File: src/rtl/pc_ras_unit_if.sv
// Fetch-side bundle for pc_ras_unit: next-PC controls in, PC and RAS status out.
interface pc_ras_unit_if;
  logic        en;
  logic [2:0]  pcsrc;
  logic [31:0] reg_target;
  logic [25:0] imm26;
  logic [31:0] imm32;
  logic        flush;
  logic [31:0] pc;
  logic [31:0] npc;
  logic [31:0] ras_top;
  logic [4:0]  ras_cnt;
  logic        ras_ovf;
  logic        ras_unf;
  logic        illegal;

  modport master (
    output en, pcsrc, reg_target, imm26, imm32, flush,
    input  pc, npc, ras_top, ras_cnt, ras_ovf, ras_unf, illegal
  );
  modport slave (
    input  en, pcsrc, reg_target, imm26, imm32, flush,
    output pc, npc, ras_top, ras_cnt, ras_ovf, ras_unf, illegal
  );
endinterface

File: src/rtl/pc_ras_unit.sv
// Program counter with next-PC select and a circular return-address stack.
// JAL pushes the link address; RAS-select pops it, falling back to reg_target.
module pc_ras_unit #(
  parameter logic [31:0] RESET_PC  = 32'h0000_0000,
  parameter int          RAS_DEPTH = 4,
  parameter int          RAS_EN    = 1
) (
  input  logic          CLK,
  input  logic          nRST,
  pc_ras_unit_if.slave  bus
);
  typedef enum logic [2:0] {
    PCSRC_CPC = 3'd0,
    PCSRC_NPC = 3'd1,
    PCSRC_REG = 3'd2,
    PCSRC_JAL = 3'd3,
    PCSRC_IMM = 3'd4,
    PCSRC_RAS = 3'd5
  } pcsrc_t;

  logic [31:0] pc_q, pc_nxt, npc, ras_top;
  logic [4:0]  ras_cnt;
  logic        push, pop, unf_set, rsv, illegal_q;
  logic        ras_on;

  assign ras_on  = (RAS_EN != 0);
  assign npc     = pc_q + 32'd4;
  assign bus.pc  = pc_q;
  assign bus.npc = npc;
  assign bus.ras_top = ras_top;
  assign bus.ras_cnt = ras_cnt;
  assign bus.illegal = illegal_q;

  always_comb begin
    pc_nxt  = pc_q;
    push    = 1'b0;
    pop     = 1'b0;
    unf_set = 1'b0;
    rsv     = 1'b0;
    if (bus.en) begin
      case (pcsrc_t'(bus.pcsrc))
        PCSRC_CPC: pc_nxt = pc_q;
        PCSRC_NPC: pc_nxt = npc;
        PCSRC_REG: pc_nxt = bus.reg_target;
        PCSRC_JAL: begin
          pc_nxt = {npc[31:28], bus.imm26, 2'b00};
          push   = ras_on && !bus.flush;
        end
        PCSRC_IMM: pc_nxt = npc + {bus.imm32[29:0], 2'b00};
        PCSRC_RAS: begin
          // Flush empties the stack this edge, so the pop never happens.
          if (ras_on && !bus.flush && ras_cnt != 5'd0) begin
            pc_nxt = ras_top;
            pop    = 1'b1;
          end else begin
            pc_nxt  = bus.reg_target;
            unf_set = ras_on && !bus.flush;
          end
        end
        default: rsv = 1'b1;
      endcase
    end
  end

  always_ff @(posedge CLK or negedge nRST) begin
    if (!nRST) begin
      pc_q      <= RESET_PC;
      illegal_q <= 1'b0;
    end else begin
      if (bus.en) pc_q <= pc_nxt;
      illegal_q <= rsv;
    end
  end

  generate
    if (RAS_EN != 0) begin : g_ras
      localparam int          PW    = $clog2(RAS_DEPTH);
      localparam logic [4:0]  DEPTH = 5'(RAS_DEPTH);

      logic [31:0]   mem [RAS_DEPTH];
      logic [PW-1:0] sp, sp_inc, sp_dec;
      logic [4:0]    cnt;
      logic          ovf, unf;

      // Power-of-two depth: pointer wraps naturally, so a full push lands on the oldest entry.
      assign sp_inc = sp + 1'b1;
      assign sp_dec = sp - 1'b1;

      always_ff @(posedge CLK or negedge nRST) begin
        if (!nRST) begin
          sp  <= '0;
          cnt <= 5'd0;
          ovf <= 1'b0;
          unf <= 1'b0;
        end else begin
          if (bus.flush) begin
            cnt <= 5'd0;
          end else if (push) begin
            sp <= sp_inc;
            if (cnt == DEPTH) ovf <= 1'b1;
            else              cnt <= cnt + 5'd1;
          end else if (pop) begin
            sp  <= sp_dec;
            cnt <= cnt - 5'd1;
          end
          if (unf_set) unf <= 1'b1;
        end
      end

      always_ff @(posedge CLK) begin
        if (push) mem[sp_inc] <= npc;
      end

      assign ras_top     = (cnt == 5'd0) ? 32'd0 : mem[sp];
      assign ras_cnt     = cnt;
      assign bus.ras_ovf = ovf;
      assign bus.ras_unf = unf;
    end else begin : g_no_ras
      assign ras_top     = 32'd0;
      assign ras_cnt     = 5'd0;
      assign bus.ras_ovf = 1'b0;
      assign bus.ras_unf = 1'b0;
    end
  endgenerate
endmodule

File: src/flat_wrapper.sv
// flat-port wrapper written by rule: the top's interface ports become plain ports
module pc_ras_unit_flat 
#(
  parameter logic [31:0] RESET_PC  = 32'h0000_0000,
  parameter int          RAS_DEPTH = 4,
  parameter int          RAS_EN    = 1
)
  (CLK, nRST, bus_en, bus_pcsrc, bus_reg_target, bus_imm26, bus_imm32, bus_flush, bus_pc, bus_npc, bus_ras_top, bus_ras_cnt, bus_ras_ovf, bus_ras_unf, bus_illegal);
  pc_ras_unit_if bus_i ();
  input  logic CLK;
  input  logic nRST;
  input wire logic [$bits(bus_i.en)-1:0] bus_en;
  input wire logic [$bits(bus_i.pcsrc)-1:0] bus_pcsrc;
  input wire logic [$bits(bus_i.reg_target)-1:0] bus_reg_target;
  input wire logic [$bits(bus_i.imm26)-1:0] bus_imm26;
  input wire logic [$bits(bus_i.imm32)-1:0] bus_imm32;
  input wire logic [$bits(bus_i.flush)-1:0] bus_flush;
  output wire logic [$bits(bus_i.pc)-1:0] bus_pc;
  output wire logic [$bits(bus_i.npc)-1:0] bus_npc;
  output wire logic [$bits(bus_i.ras_top)-1:0] bus_ras_top;
  output wire logic [$bits(bus_i.ras_cnt)-1:0] bus_ras_cnt;
  output wire logic [$bits(bus_i.ras_ovf)-1:0] bus_ras_ovf;
  output wire logic [$bits(bus_i.ras_unf)-1:0] bus_ras_unf;
  output wire logic [$bits(bus_i.illegal)-1:0] bus_illegal;
  assign bus_i.en = bus_en;
  assign bus_i.pcsrc = bus_pcsrc;
  assign bus_i.reg_target = bus_reg_target;
  assign bus_i.imm26 = bus_imm26;
  assign bus_i.imm32 = bus_imm32;
  assign bus_i.flush = bus_flush;
  assign bus_pc = bus_i.pc;
  assign bus_npc = bus_i.npc;
  assign bus_ras_top = bus_i.ras_top;
  assign bus_ras_cnt = bus_i.ras_cnt;
  assign bus_ras_ovf = bus_i.ras_ovf;
  assign bus_ras_unf = bus_i.ras_unf;
  assign bus_illegal = bus_i.illegal;
  pc_ras_unit #(.RESET_PC(RESET_PC), .RAS_DEPTH(RAS_DEPTH), .RAS_EN(RAS_EN)) u_core (.CLK(CLK), .nRST(nRST), .bus(bus_i));
endmodule
File: config.mk
export PLATFORM = asap7
export DESIGN_NAME = pc_ras_unit_flat
export DESIGN_NICKNAME = d
export VERILOG_FILES = /design/src/rtl/pc_ras_unit_if.sv /design/src/rtl/pc_ras_unit.sv /design/src/flat_wrapper.sv
export SDC_FILE = /design/constraint.sdc
export NUM_CORES = 1
export LEC_CHECK = 0
export BUFFER_PORTS_ARGS = -buffer_cell BUFx2_ASAP7_75t_R
export CORE_ASPECT_RATIO = 1.75
export CORE_MARGIN = 1.2
export CORE_UTILIZATION = 55
export CORNER = TC
export CTS_BUF_LIST = BUFx2_ASAP7_75t_R
export CTS_CLUSTER_SIZE = 40
export DETAILED_ROUTE_END_ITERATION = 10
export PLACE_DENSITY = 0.79
export SYNTH_ARGS = -nofsm -noshare
export SYNTH_HDL_FRONTEND = slang
export SYNTH_SLANG_ARGS = --single-unit
File: constraint.sdc
# times in ps, capacitances in fF
create_clock -name CLK -period 650 [get_ports CLK]
set_input_delay 32.5 -clock CLK [delete_from_list [all_inputs] [get_ports CLK]]
set_output_delay 32.5 -clock CLK [all_outputs]
set_load 2 [all_outputs]
# Word level (Yosys, flattened, before mapping)
# Memories as Yosys holds them, arrays and structs flattened.
# Index checks and enable logic that the tools add are counted.
# W data, S select, Z words.
# word_totals
memories,1
register_bits,42
mem_bits_ro,0
latchBits,0
elab_cells,55
ramBits,128
output_inout_bits,104
# mem_list
memory,depth,width,read_ports,rd_clocked_by_memory_dff,write_ports,line_no,text
u_core.g_ras.mem,4,32,1,0,1,pc_ras_unit.sv:80,logic [31:0] mem [RAS_DEPTH];
# op_classes
div_mod_pow,0
mux,21
addsub,6
magnitude_cmp,0
n_reduce_logical,13
shift,0
bitwise,1
eq_ne,7
n_mul,0
# op_table
op,count
$pmux W32 S5,1
$mux W32,2
$add A32 B3 Y32 const B,1
$add A32 B32 Y32,1
$mux W5,4
$mux W1,12
$reduce_bool A5 Y1,2
$eq A3 B2 Y1 const B,2
$eq A3 B3 Y1 const B,2
$reduce_and A2 Y1,3
$reduce_or A6 Y1,1
$add A5 B1 Y5 const B,1
$eq A5 B3 Y1 const B,1
$logic_not A5 Y1,1
$sub A5 B1 Y5 const B,1
$mux W2,2
$eq A3 B1 Y1 const B,1
$logic_not A3 Y1,1
$ne A3 B3 Y1 const B,1
$reduce_and A3 Y1,1
$reduce_bool A3 Y1,1
$add A2 B1 Y2 const B,1
$reduce_bool A2 Y1,1
$sub A2 B1 Y2 const B,1
other kinds (3),3

# Depth between registers and ports, before layout
# Gate-level depths: netlist (run 1).
# depth
ltp_word,8
mapped_depth,15

# Worst setup path after synthesis (run 1)
# OpenSTA, ideal clock, no wires.
# synth_path
path_kind,register -> register
startpoint,"register u_core.pc_q[2], in the netlist u_core.bus.pc[2]"
endpoint,"register u_core.pc_q[30], in the netlist u_core.bus.pc[30]"
setup_ps,18.9
path_stages_with_launch,15
synth_period_minus_slack_ps,539.9
setup_slack_ps,110.1
arrival_ps,521.0
path_cell_list,DFFASRHQNx1 -> OR5x1 -> OR2x2 -> BUFx6f -> OR3x2 -> OA21x2 -> OR2x2 -> INVx2 -> XNOR2x2 -> OR2x2 -> OR5x1 -> OA211x2 -> XOR2x2 -> AO221x1 -> OA21x2
# synth_via
elab_chain_len,3
# synth_lines
item,line_no,text
start: declaration,pc_ras_unit.sv:21,"logic [31:0] pc_q, pc_nxt, npc, ras_top;"
start signal: assignment,pc_ras_unit.sv:70,if (bus.en) pc_q <= pc_nxt;
$add A32 B3 Y32,pc_ras_unit.sv:27,assign npc = pc_q + 32'd4;
net bus_npc[27],flat_wrapper.sv:19,output wire logic [$bits(bus_i.npc)-1:0] bus_npc;
$add A32 B32 Y32,pc_ras_unit.sv:49,"PCSRC_IMM: pc_nxt = npc + {bus.imm32[29:0], 2'b00};"
$pmux W32 S5,pc_ras_unit.sv:41,case (pcsrc_t'(bus.pcsrc))
# The timed path passes the listed nets, and every way through them passes these cells.
# A chain may end at the register's enable or synchronous reset.

# Worst setup path after layout (run 1)
# layout_path
startpoint,"register u_core.pc_q[9], in the netlist u_core.bus.pc[9]"
endpoint,"register u_core.pc_q[29], in the netlist u_core.bus.pc[29]"
# layout_via
elab_chain_len,3
# layout_lines
item,line_no
$add A32 B3 Y32 (*),pc_ras_unit.sv:27
$add A32 B32 Y32,pc_ras_unit.sv:49
$pmux W32 S5 (*),pc_ras_unit.sv:41
# Every way passes the cells marked *; elsewhere a longest branch is shown, timed or not.

==> results.yml, run 1 <==
global_route:
  grt_overflow: 0
  grt_pass1_vias: 12900
  grt_pass1_wl_um: 6880
  grt_max_degree: 104
  grt_usage_pct: 13.4
synth:
  synth.distinct_cells: 48
  yosys_warnings: 1
  postSynthCellCount: 1386
  avgSynthCellArea_um2: 0.125
  ys_ff_latch: 170
  synth_top_flop_cell: "DFFHQNx1"
  mappedNetlistArea_um2: 173
  yosysSeqAreaShare_pct: 30.7
  async_flop_share_pct: 24.7
die:
  io_pins: 201
  die_area_um2: 409
  start_util_pct: 56.0
  die_w_um: 15.8
  core_um2: 310
  rows: 86
  die_y_um: 25.9
clock_network:
  root_buffer: "BUFx2"
  clk_pin_slew_ps: 52
  h-tree-depth: 4
  post_cts.repair.setup_buffers: 0
  tritoncts: "built"
  cts-resized-gates: 0
  cts_buffers: 17
  cts.sinks: 170
  clk_latency_ps: 95
  cts_buffer_depth: 2
drt:
  drt-initial-drc-count: 411
  vias: 14400
  routed_wl_um: 4650
  ant_nets: 0
  vias_per_cell: 7.79
  drc: 0
  drtPass1Iterations: 4
  wl_per_cell_um: 2.51
setup_path:
  end_kind: "register"
  cp.arrival_ps: 663
  crit_fanout: 11
  worstSetupPathType: "reg2reg"
  crit_slowest_cell: "DFFASRHQNx1"
  worstSetupStartpointType: "register"
  crit_chain: "OR4x1 > OR2x2 > OR3x1 > XNOR2x2 > XOR2x2 > AND4x1 > AND3x1 > AOI21x1 > OA211x2 > OA21x2 > NAND3x1 > BUFx2 > AND3x1"
  required_ps: 726
  path_common_cell: "AND3x1"
  reg2reg_depth: 13
  cpPeakStageDelay_ps: 101
sta:
  slew_headroom_pct: 22.9
  rsz0062_at_grt: "false"
  finalSetupTns_ps: 0
  final.period_utilization_pct: 90.3
  whs_ps: 8.94
  hold_viol: 0
  slew_violations: 0
  min_period_ps: 587
  setup_viol: 0
  finClkSkew_ps: 10.7
  setup_ws_ps: 62.9
  worst_pin_slew_ps: 247
  fmaxAchievable_ghz: 1.70
finish:
  num_antenna_cells: 0
  area_delta_synth_final_pct: 15.0
  final_cell_mix: "BUFx2, AO21x1, DFFHQNx1"
  num-fill-cells: 1603
  nets: 1767
  mostFrequentLayoutCell: "BUFx2"
  drive_above_1_share_pct: 45.2
  final_core_util_pct: 64.4
worst_hold_path:
  whs_path_depth: 6
  hold_path_class: "in2reg"
placed_design:
  dp_hpwl_um: 3350
  io_buffers: 198
  finalWeightedCongestion: 0.594
  pre_cts_slack_ps: 90.3
power_and_ir_drop:
  vdd_drop_max_uv: 4030
  leakagePower_nw: 153
  p_per_area_nw_per_um2: 10000
run_status:
  status: "finished clean"
flow_run:
  maxCapViolCount: 0
==> final cells by class <==
class | instances | area, µm² | area share, %
well taps | 172 | 5.02 | 2.52
tie cells | 42 | 1.84 | 0.921
inverters | 116 | 5.12 | 2.57
clock inverters | 14 | 2.03 | 1.02
flip-flops and latches | 170 | 53.2 | 26.7
multi-input cells | 1000 | 107 | 53.7
repair buffers | 320 | 23.7 | 11.9
clock buffers | 18 | 1.31 | 0.658
==> cell usage after synthesis, drive strengths merged, types with 27 or more instances <==
cell | n | share of area [%]
AO21 | 168 | 8.5
BUF | 99 | 4.5
INV | 116 | 2.9
DFFHQN | 128 | 22
OA211 | 42 | 2.8
DFFASRHQN | 42 | 9.2
NAND2 | 100 | 5.0
OAI21 | 48 | 3.2
OR3 | 39 | 2.0
AND3 | 27 | 1.4
XNOR2 | 66 | 6.1
NOR2 | 73 | 3.7
OA21 | 96 | 5.7
AO221 | 56 | 4.7
OR2 | 51 | 2.6
AND2 | 94 | 4.8
==> power by group <==
group | leakage (nW) | switching (mW) | total (mW) | internal, mW
sequential | 36.2 | 0.104 | 0.623 | 0.520
combinational | 114 | 0.590 | 1.21 | 0.616
clock | 2.99 | 0.126 | 0.167 | 0.0416
==> per-stage QoR <==
step	cell area [µm²]	power (mW)	instances
5_1_grt	199	2.06	1852
3_3_place_gp	188	1.81	1714
6_report	199	2.00	1852
4_1_cts	198	1.99	1830
3_5_place_dp	188	1.82	1714
2_1_floorplan	175	1.59	1427
==> cell families after synthesis <==
logic type	count (synthesis)	synth area share (%)
AOI/OAI and AO/OA	471	30.1
and+or+nand+nor	422	22.0
buffers and inverters	215	7.43
DFF	170	30.7
xor gates and xnor gates	85	7.89
adders and majority gates	22	1.79
other	1	0.0252
==> worst max-delay path: cells and delay by family (launching register included) <==
kind                      cells  cell delay [ps]
and+or+nand+nor               7              247
xor gates and xnor gates      2              105
DFF                           1              101
AOI/OAI and AO/OA             3               87
buffers and inverters         1               20
==> path summary, 6_finish.rpt <==
check                                        start                 end  slack (ps)
worst max-delay path              u_core.bus.pc[9]   u_core.bus.pc[29]          63
worst min-delay path                  bus_imm26[9]   u_core.bus.pc[11]           9
worst max register to register    u_core.bus.pc[9]   u_core.bus.pc[29]          63
worst min register to register  u_core.bus.ras_ovf  u_core.bus.ras_ovf          55
max in group asynchronous                     nRST    u_core.bus.pc[3]         538
min in group asynchronous                     nRST   u_core.bus.pc[24]          19
==> per-layer routing <==
metal	vias up	global-route usage [%]	wire length (µm)
M5	0	2.92	121
M3	1221	30.0	2460
M4	135	4.13	634
M2	7769	27.4	1430
M6	0	0	0
M1	5305	-	-
M7	-	0	0
==> state kept, by name, indices dropped and copies added, names as in the netlist <==
| signal | flops |
|---|---|
| u_core.g_ras.mem | 128 |
| u_core.bus.pc | 32 |
| u_core.bus.ras_cnt | 5 |
| u_core.g_ras.sp | 2 |
| u_core.bus.illegal | 1 |
| u_core.bus.ras_ovf | 1 |
| u_core.bus.ras_unf | 1 |
==> what timing repair did <==
action                     in CTS  in global routing
hold endpoints to repair       82                 29
setup endpoints to repair       0                  0
hold buffers                   84                 22
No activity file was read; power rests on OpenSTA's default activity.
==> run 2, diff against run 1 <==
- PLACE_DENSITY: 0.79 -> 0.81
==> results.yml, run 2 (synthesis gave the netlist of run 1 again) <==
sta:
  final.period_utilization_pct: 91.5
  min_period_ps: 595
  finalSetupTns_ps: 0
  finClkSkew_ps: 10.4
  slew_violations: 0
  slew_headroom_pct: 25.0
  rsz0062_at_grt: "false"
  worst_pin_slew_ps: 240
  fmaxAchievable_ghz: 1.68
  hold_viol: 0
  setup_viol: 0
flow_run:
  maxCapViolCount: 0
drt:
  drtPass1Iterations: 5
  ant_nets: 0
  wl_m3_um: 2490
  vias_per_cell: 7.85
  drt-initial-drc-count: 318
  routed_wl_um: 4700
  wl_per_cell_um: 2.53
  drc: 0
  dr_wl_m4_um: 630
  wl_m2_um: 1410
  vias: 14600
die:
  rows: 86
  start_util_pct: 56.0
  die_w_um: 15.8
  die_y_um: 25.9
  core_um2: 310
  die_area_um2: 409
  io_pins: 201
clock_network:
  clk_pin_slew_ps: 54
  cts.sinks: 170
  hold_buffers: 96
  cts_buffers: 17
  cts-resized-gates: 0
  cts_buffer_depth: 2
  tritoncts: "built"
  root_buffer: "BUFx2"
  clk_latency_ps: 97
  post_cts.repair.setup_buffers: 0
  h-tree-depth: 4
finish:
  drive_above_1_share_pct: 45.4
  nets: 1773
  mostFrequentLayoutCell: "BUFx2"
  num_antenna_cells: 0
  largest_reg_flops: 128
  stdcell_count: 1858
  final_core_util_pct: 65.0
  regMostFlops: "u_core.g_ras.mem"
  area_delta_synth_final_pct: 16.2
  final_cell_mix: "BUFx2, AO21x1, DFFHQNx1"
placed_design:
  finalWeightedCongestion: 0.617
  dp_hpwl_um: 3340
  io_buffers: 198
  dp_cells: 1717
setup_path:
  crit_fanout: 11
  cp.arrival_ps: 671
  reg2reg_depth: 13
  crit-reg2reg-capture: "u_core.bus.pc[29]"
  required_ps: 726
  worstSetupStartpointType: "register"
  reg2reg_slack_ps: 55
  r2r_start: "u_core.bus.pc[3]"
  worstSetupPathType: "reg2reg"
  end_kind: "register"
global_route:
  grt_max_degree: 104
  grt_usage_pct: 13.6
  grt_pass1_vias: 13200
  grt_pass1_wl_um: 7020
  grt_overflow: 0
worst_hold_path:
  min_to: "u_core.bus.pc[29]"
  whs_path_depth: 5
  min-delay-start: "bus_reg_target[29]"
  hold_path_class: "in2reg"
power_and_ir_drop:
  vdd_drop_max_uv: 3900
  leakagePower_nw: 154
  p_per_area_nw_per_um2: 10000
run_status:
  status: "finished clean"
==> run 2: cell types whose count changed in the layout (fill, tap and decap cells not counted), moves of 2 or more <==
| cell | delta |
|---|---|
| CKINVDCx5p33 | +2 |
| BUFx3 | +3 |
| BUFx2 | +2 |
| CKINVDCx8 | +2 |
| INVx3 | -3 |
| INVx6 | -4 |
| INVx4 | +2 |
==> run 2: worst max-delay path: stages (launching register included) <==
cell and delay, ps:
DFFASRHQNx1 96, OR5x1 56, OR2x2 41, OR3x1 51
XNOR2x2 52, XOR2x2 55, AND4x1 37, AND3x1 30
AOI21x1 15, OA211x2 42, OA21x2 30, NAND3x1 17
BUFx2 20, AND3x1 24
==> run 2: how the worst max path moves through the flow <==
stage,start,to,depth (start not counted)
3_5_place_dp,u_core.bus.pc[3],u_core.bus.pc[30],13
3_3_place_gp,u_core.bus.pc[3],u_core.bus.pc[30],13
6_report,u_core.bus.pc[3],u_core.bus.pc[29],13
4_1_cts,u_core.bus.pc[3],u_core.bus.pc[29],13
5_1_grt,u_core.bus.pc[2],u_core.bus.pc[25],16
2_1_floorplan,u_core.bus.pc[2],u_core.bus.pc[30],14
==> run 2: layout make-up <==
type                    instances  area [µm²]
well taps                     172        5.02
multi-input cells            1000         107
tie cells                      42        1.84
inverters                     116        5.12
clock buffers                  17        1.24
flip-flops and latches        170        53.2
fillers                      1605         108
clock inverters                15        3.60
repair buffers                326        24.2
==> run 2: per-stage QoR <==
stage / hold WS [ps] / worst slack (ps) / power (mW) / cell area (µm²)
after floorplan: 11.3 / 110 / 1.59 / 175
after global placement: 58.3 / 91.9 / 1.81 / 189
after detailed placement: 57.8 / 88.4 / 1.82 / 189
after CTS: 0.517 / 62.5 / 2.01 / 200
after global routing: 0.0879 / 44.9 / 2.08 / 201
final: 5.93 / 55.1 / 2.02 / 201
==> run 2: where the power goes <==
part,internal [mW],total [mW],switching [mW]
clock network,0.0457,0.184,0.138
logic,0.619,1.21,0.591
registers,0.520,0.622,0.103
==> run 2: per-layer routing <==
metal / track usage (%) / share of wire (%)
M3: 30.7 / 53
M7: 0.122 / 0.085
M2: 27.4 / 30
M5: 3.54 / 3.5
M6: 0.0466 / 0.021
M4: 3.61 / 13
==> run 3, diff against run 2 <==
- BUFFER_PORTS_ARGS: -buffer_cell BUFx2_ASAP7_75t_R -> -buffer_cell BUFx4_ASAP7_75t_R
- SLEW_MARGIN: unset -> 20
==> results.yml, run 3 (synthesis gave the netlist of run 1 again) <==
placed_design:
  dp_cells: 1717
  pre_cts_slack_ps: 89.6
  io_buffers: 198
  dp_hpwl_um: 3370
  finalWeightedCongestion: 0.623
power_and_ir_drop:
  combPwrFrac_pct: 61.2
  pwr-share-clk_pct: 8.9
  switching_power_mw: 0.827
  seqPwrFrac_pct: 29.9
  vdd_drop_max_uv: 4560
  p_per_area_nw_per_um2: 10100
  leakagePower_nw: 162
  p_int_mw: 1.25
  swShare_pct: 39.9
setup_path:
  cpLargestDelayFamily: "simple AND/OR/NAND/NOR gates"
  reg2reg_depth: 13
  r2r_start: "u_core.bus.pc[3]"
  worstSetupStartpointType: "register"
  reg2reg_slack_ps: 65
  path_common_cell: "OR2x2"
  worstSetupPathType: "reg2reg"
  crit_fanout: 9
  required_ps: 726
  crit_chain: "OR5x1 > OR2x2 > OR3x2 > OA21x2 > OR2x2 > INVx2 > XNOR2x2 > OR2x2 > OR5x1 > OA211x2 > XOR2x2 > AO221x1 > OA21x2"
  end_kind: "register"
  crit_slowest_cell: "DFFASRHQNx1"
  cpPeakStageDelay_ps: 96
  cp.arrival_ps: 661
  worst-path-buf-inv: 1
  crit-reg2reg-capture: "u_core.bus.pc[30]"
die:
  core_um2: 310
  rows: 86
  io_pins: 201
  die_y_um: 25.9
  start_util_pct: 56.0
  die_area_um2: 409
  die_w_um: 15.8
sta:
  setup_viol: 0
  fmaxAchievable_ghz: 1.71
  hold_viol: 0
  slew_headroom_pct: 23.5
  finClkSkew_ps: 9.79
  worst_pin_slew_ps: 245
  rsz0062_at_grt: "false"
  setup_ws_ps: 65.5
  whs_ps: 7.08
  finalSetupTns_ps: 0
  slew_violations: 0
  min_period_ps: 585
  final.period_utilization_pct: 89.9
worst_hold_path:
  hold_path_class: "in2reg"
  min_to: "u_core.bus.pc[14]"
  whs_path_depth: 5
  min-delay-start: "bus_imm26[12]"
finish:
  area_delta_synth_final_pct: 18.1
  stdcell_count: 1833
  drive_above_1_share_pct: 44.6
  num_antenna_cells: 0
  nets: 1748
  regMostFlops: "u_core.g_ras.mem"
  num-fill-cells: 1560
  mostFrequentLayoutCell: "BUFx4"
  final_cell_mix: "BUFx4, AO21x1, DFFHQNx1"
  largest_reg_flops: 128
global_route:
  grt_overflow: 0
  grt_pass1_vias: 12900
  grt_pass1_wl_um: 6930
  grt_max_degree: 104
  grt_usage_pct: 13.5
drt:
  drtPass1Iterations: 4
  vias: 14100
  vias_per_cell: 7.68
  drt-initial-drc-count: 320
  ant_nets: 0
  routed_wl_um: 4650
  wl_per_cell_um: 2.54
  drc: 0
clock_network:
  cts_buffer_depth: 2
  root_buffer: "BUFx2"
  cts-resized-gates: 0
  cts.sinks: 170
  clk_pin_slew_ps: 54
  clk_latency_ps: 96
  h-tree-depth: 4
  tritoncts: "built"
  cts_buffers: 17
  post_cts.repair.setup_buffers: 0
flow_run:
  maxCapViolCount: 0
run_status:
  status: "finished clean"
## run 3: timing repair
item	in CTS	in global routing
hold endpoints to repair	81	12
hold buffers	74	10
endpoints found under the setup margin	0	0
## run 3: worst max path at each step
stage	slack (ps)	depth (start not counted)	start	endpoint
floorplan	110	14	u_core.bus.pc[2]	u_core.bus.pc[30]
global placement	92	13	u_core.bus.pc[3]	u_core.bus.pc[30]
detailed placement	90	13	u_core.bus.pc[3]	u_core.bus.pc[30]
CTS	76	13	u_core.bus.pc[3]	u_core.bus.pc[30]
global route	59	13	u_core.bus.pc[3]	u_core.bus.pc[30]
finish	65	13	u_core.bus.pc[3]	u_core.bus.pc[30]
## run 3: power by group through the flow
| stage | Sequential (mW) | Combinational [mW] | Clock, mW |
|---|---|---|---|
| floorplan | 0.621 | 0.972 | 0 |
| detailed placement | 0.635 | 1.25 | 0 |
| CTS | 0.619 | 1.27 | 0.185 |
| finish | 0.621 | 1.27 | 0.184 |
| global placement | 0.632 | 1.24 | 0 |
| global route | 0.628 | 1.32 | 0.195 |
## run 3: stage by stage
stage                     total power, mW  utilization [%]  instance area [µm²]
after floorplan                      1.59                -                  175
after global placement               1.87             62.7                  194
after detailed placement             1.89             62.7                  194
after CTS                            2.07             65.9                  204
after global routing                 2.14             66.1                  205
final                                2.07             66.1                  205
## run 3: cell type report
cell class              instances  area, µm²  area share [%]
clock inverters                15       3.06            1.50
flip-flops and latches        170       53.2            26.0
inverters                     116       5.12            2.50
tie cells                      42       1.84           0.897
repair buffers                301       28.1            13.7
clock buffers                  17       1.24           0.605
multi-input cells            1000        107            52.3
well taps                     172       5.02            2.45
## run 3: tightest hold or removal path, stage by stage
cell,delay (ps)
BUFx4,23
AO221x1,30
AOI21x1,9
AO32x1,23
INVx1,8
## run 3: routing by layer
layer  GRT usage [%]  wire (µm)
M7                 0          0
M6                 0          0
M5              3.90        169
M4              3.95        579
M3              30.1       2450
M2              27.0       1450
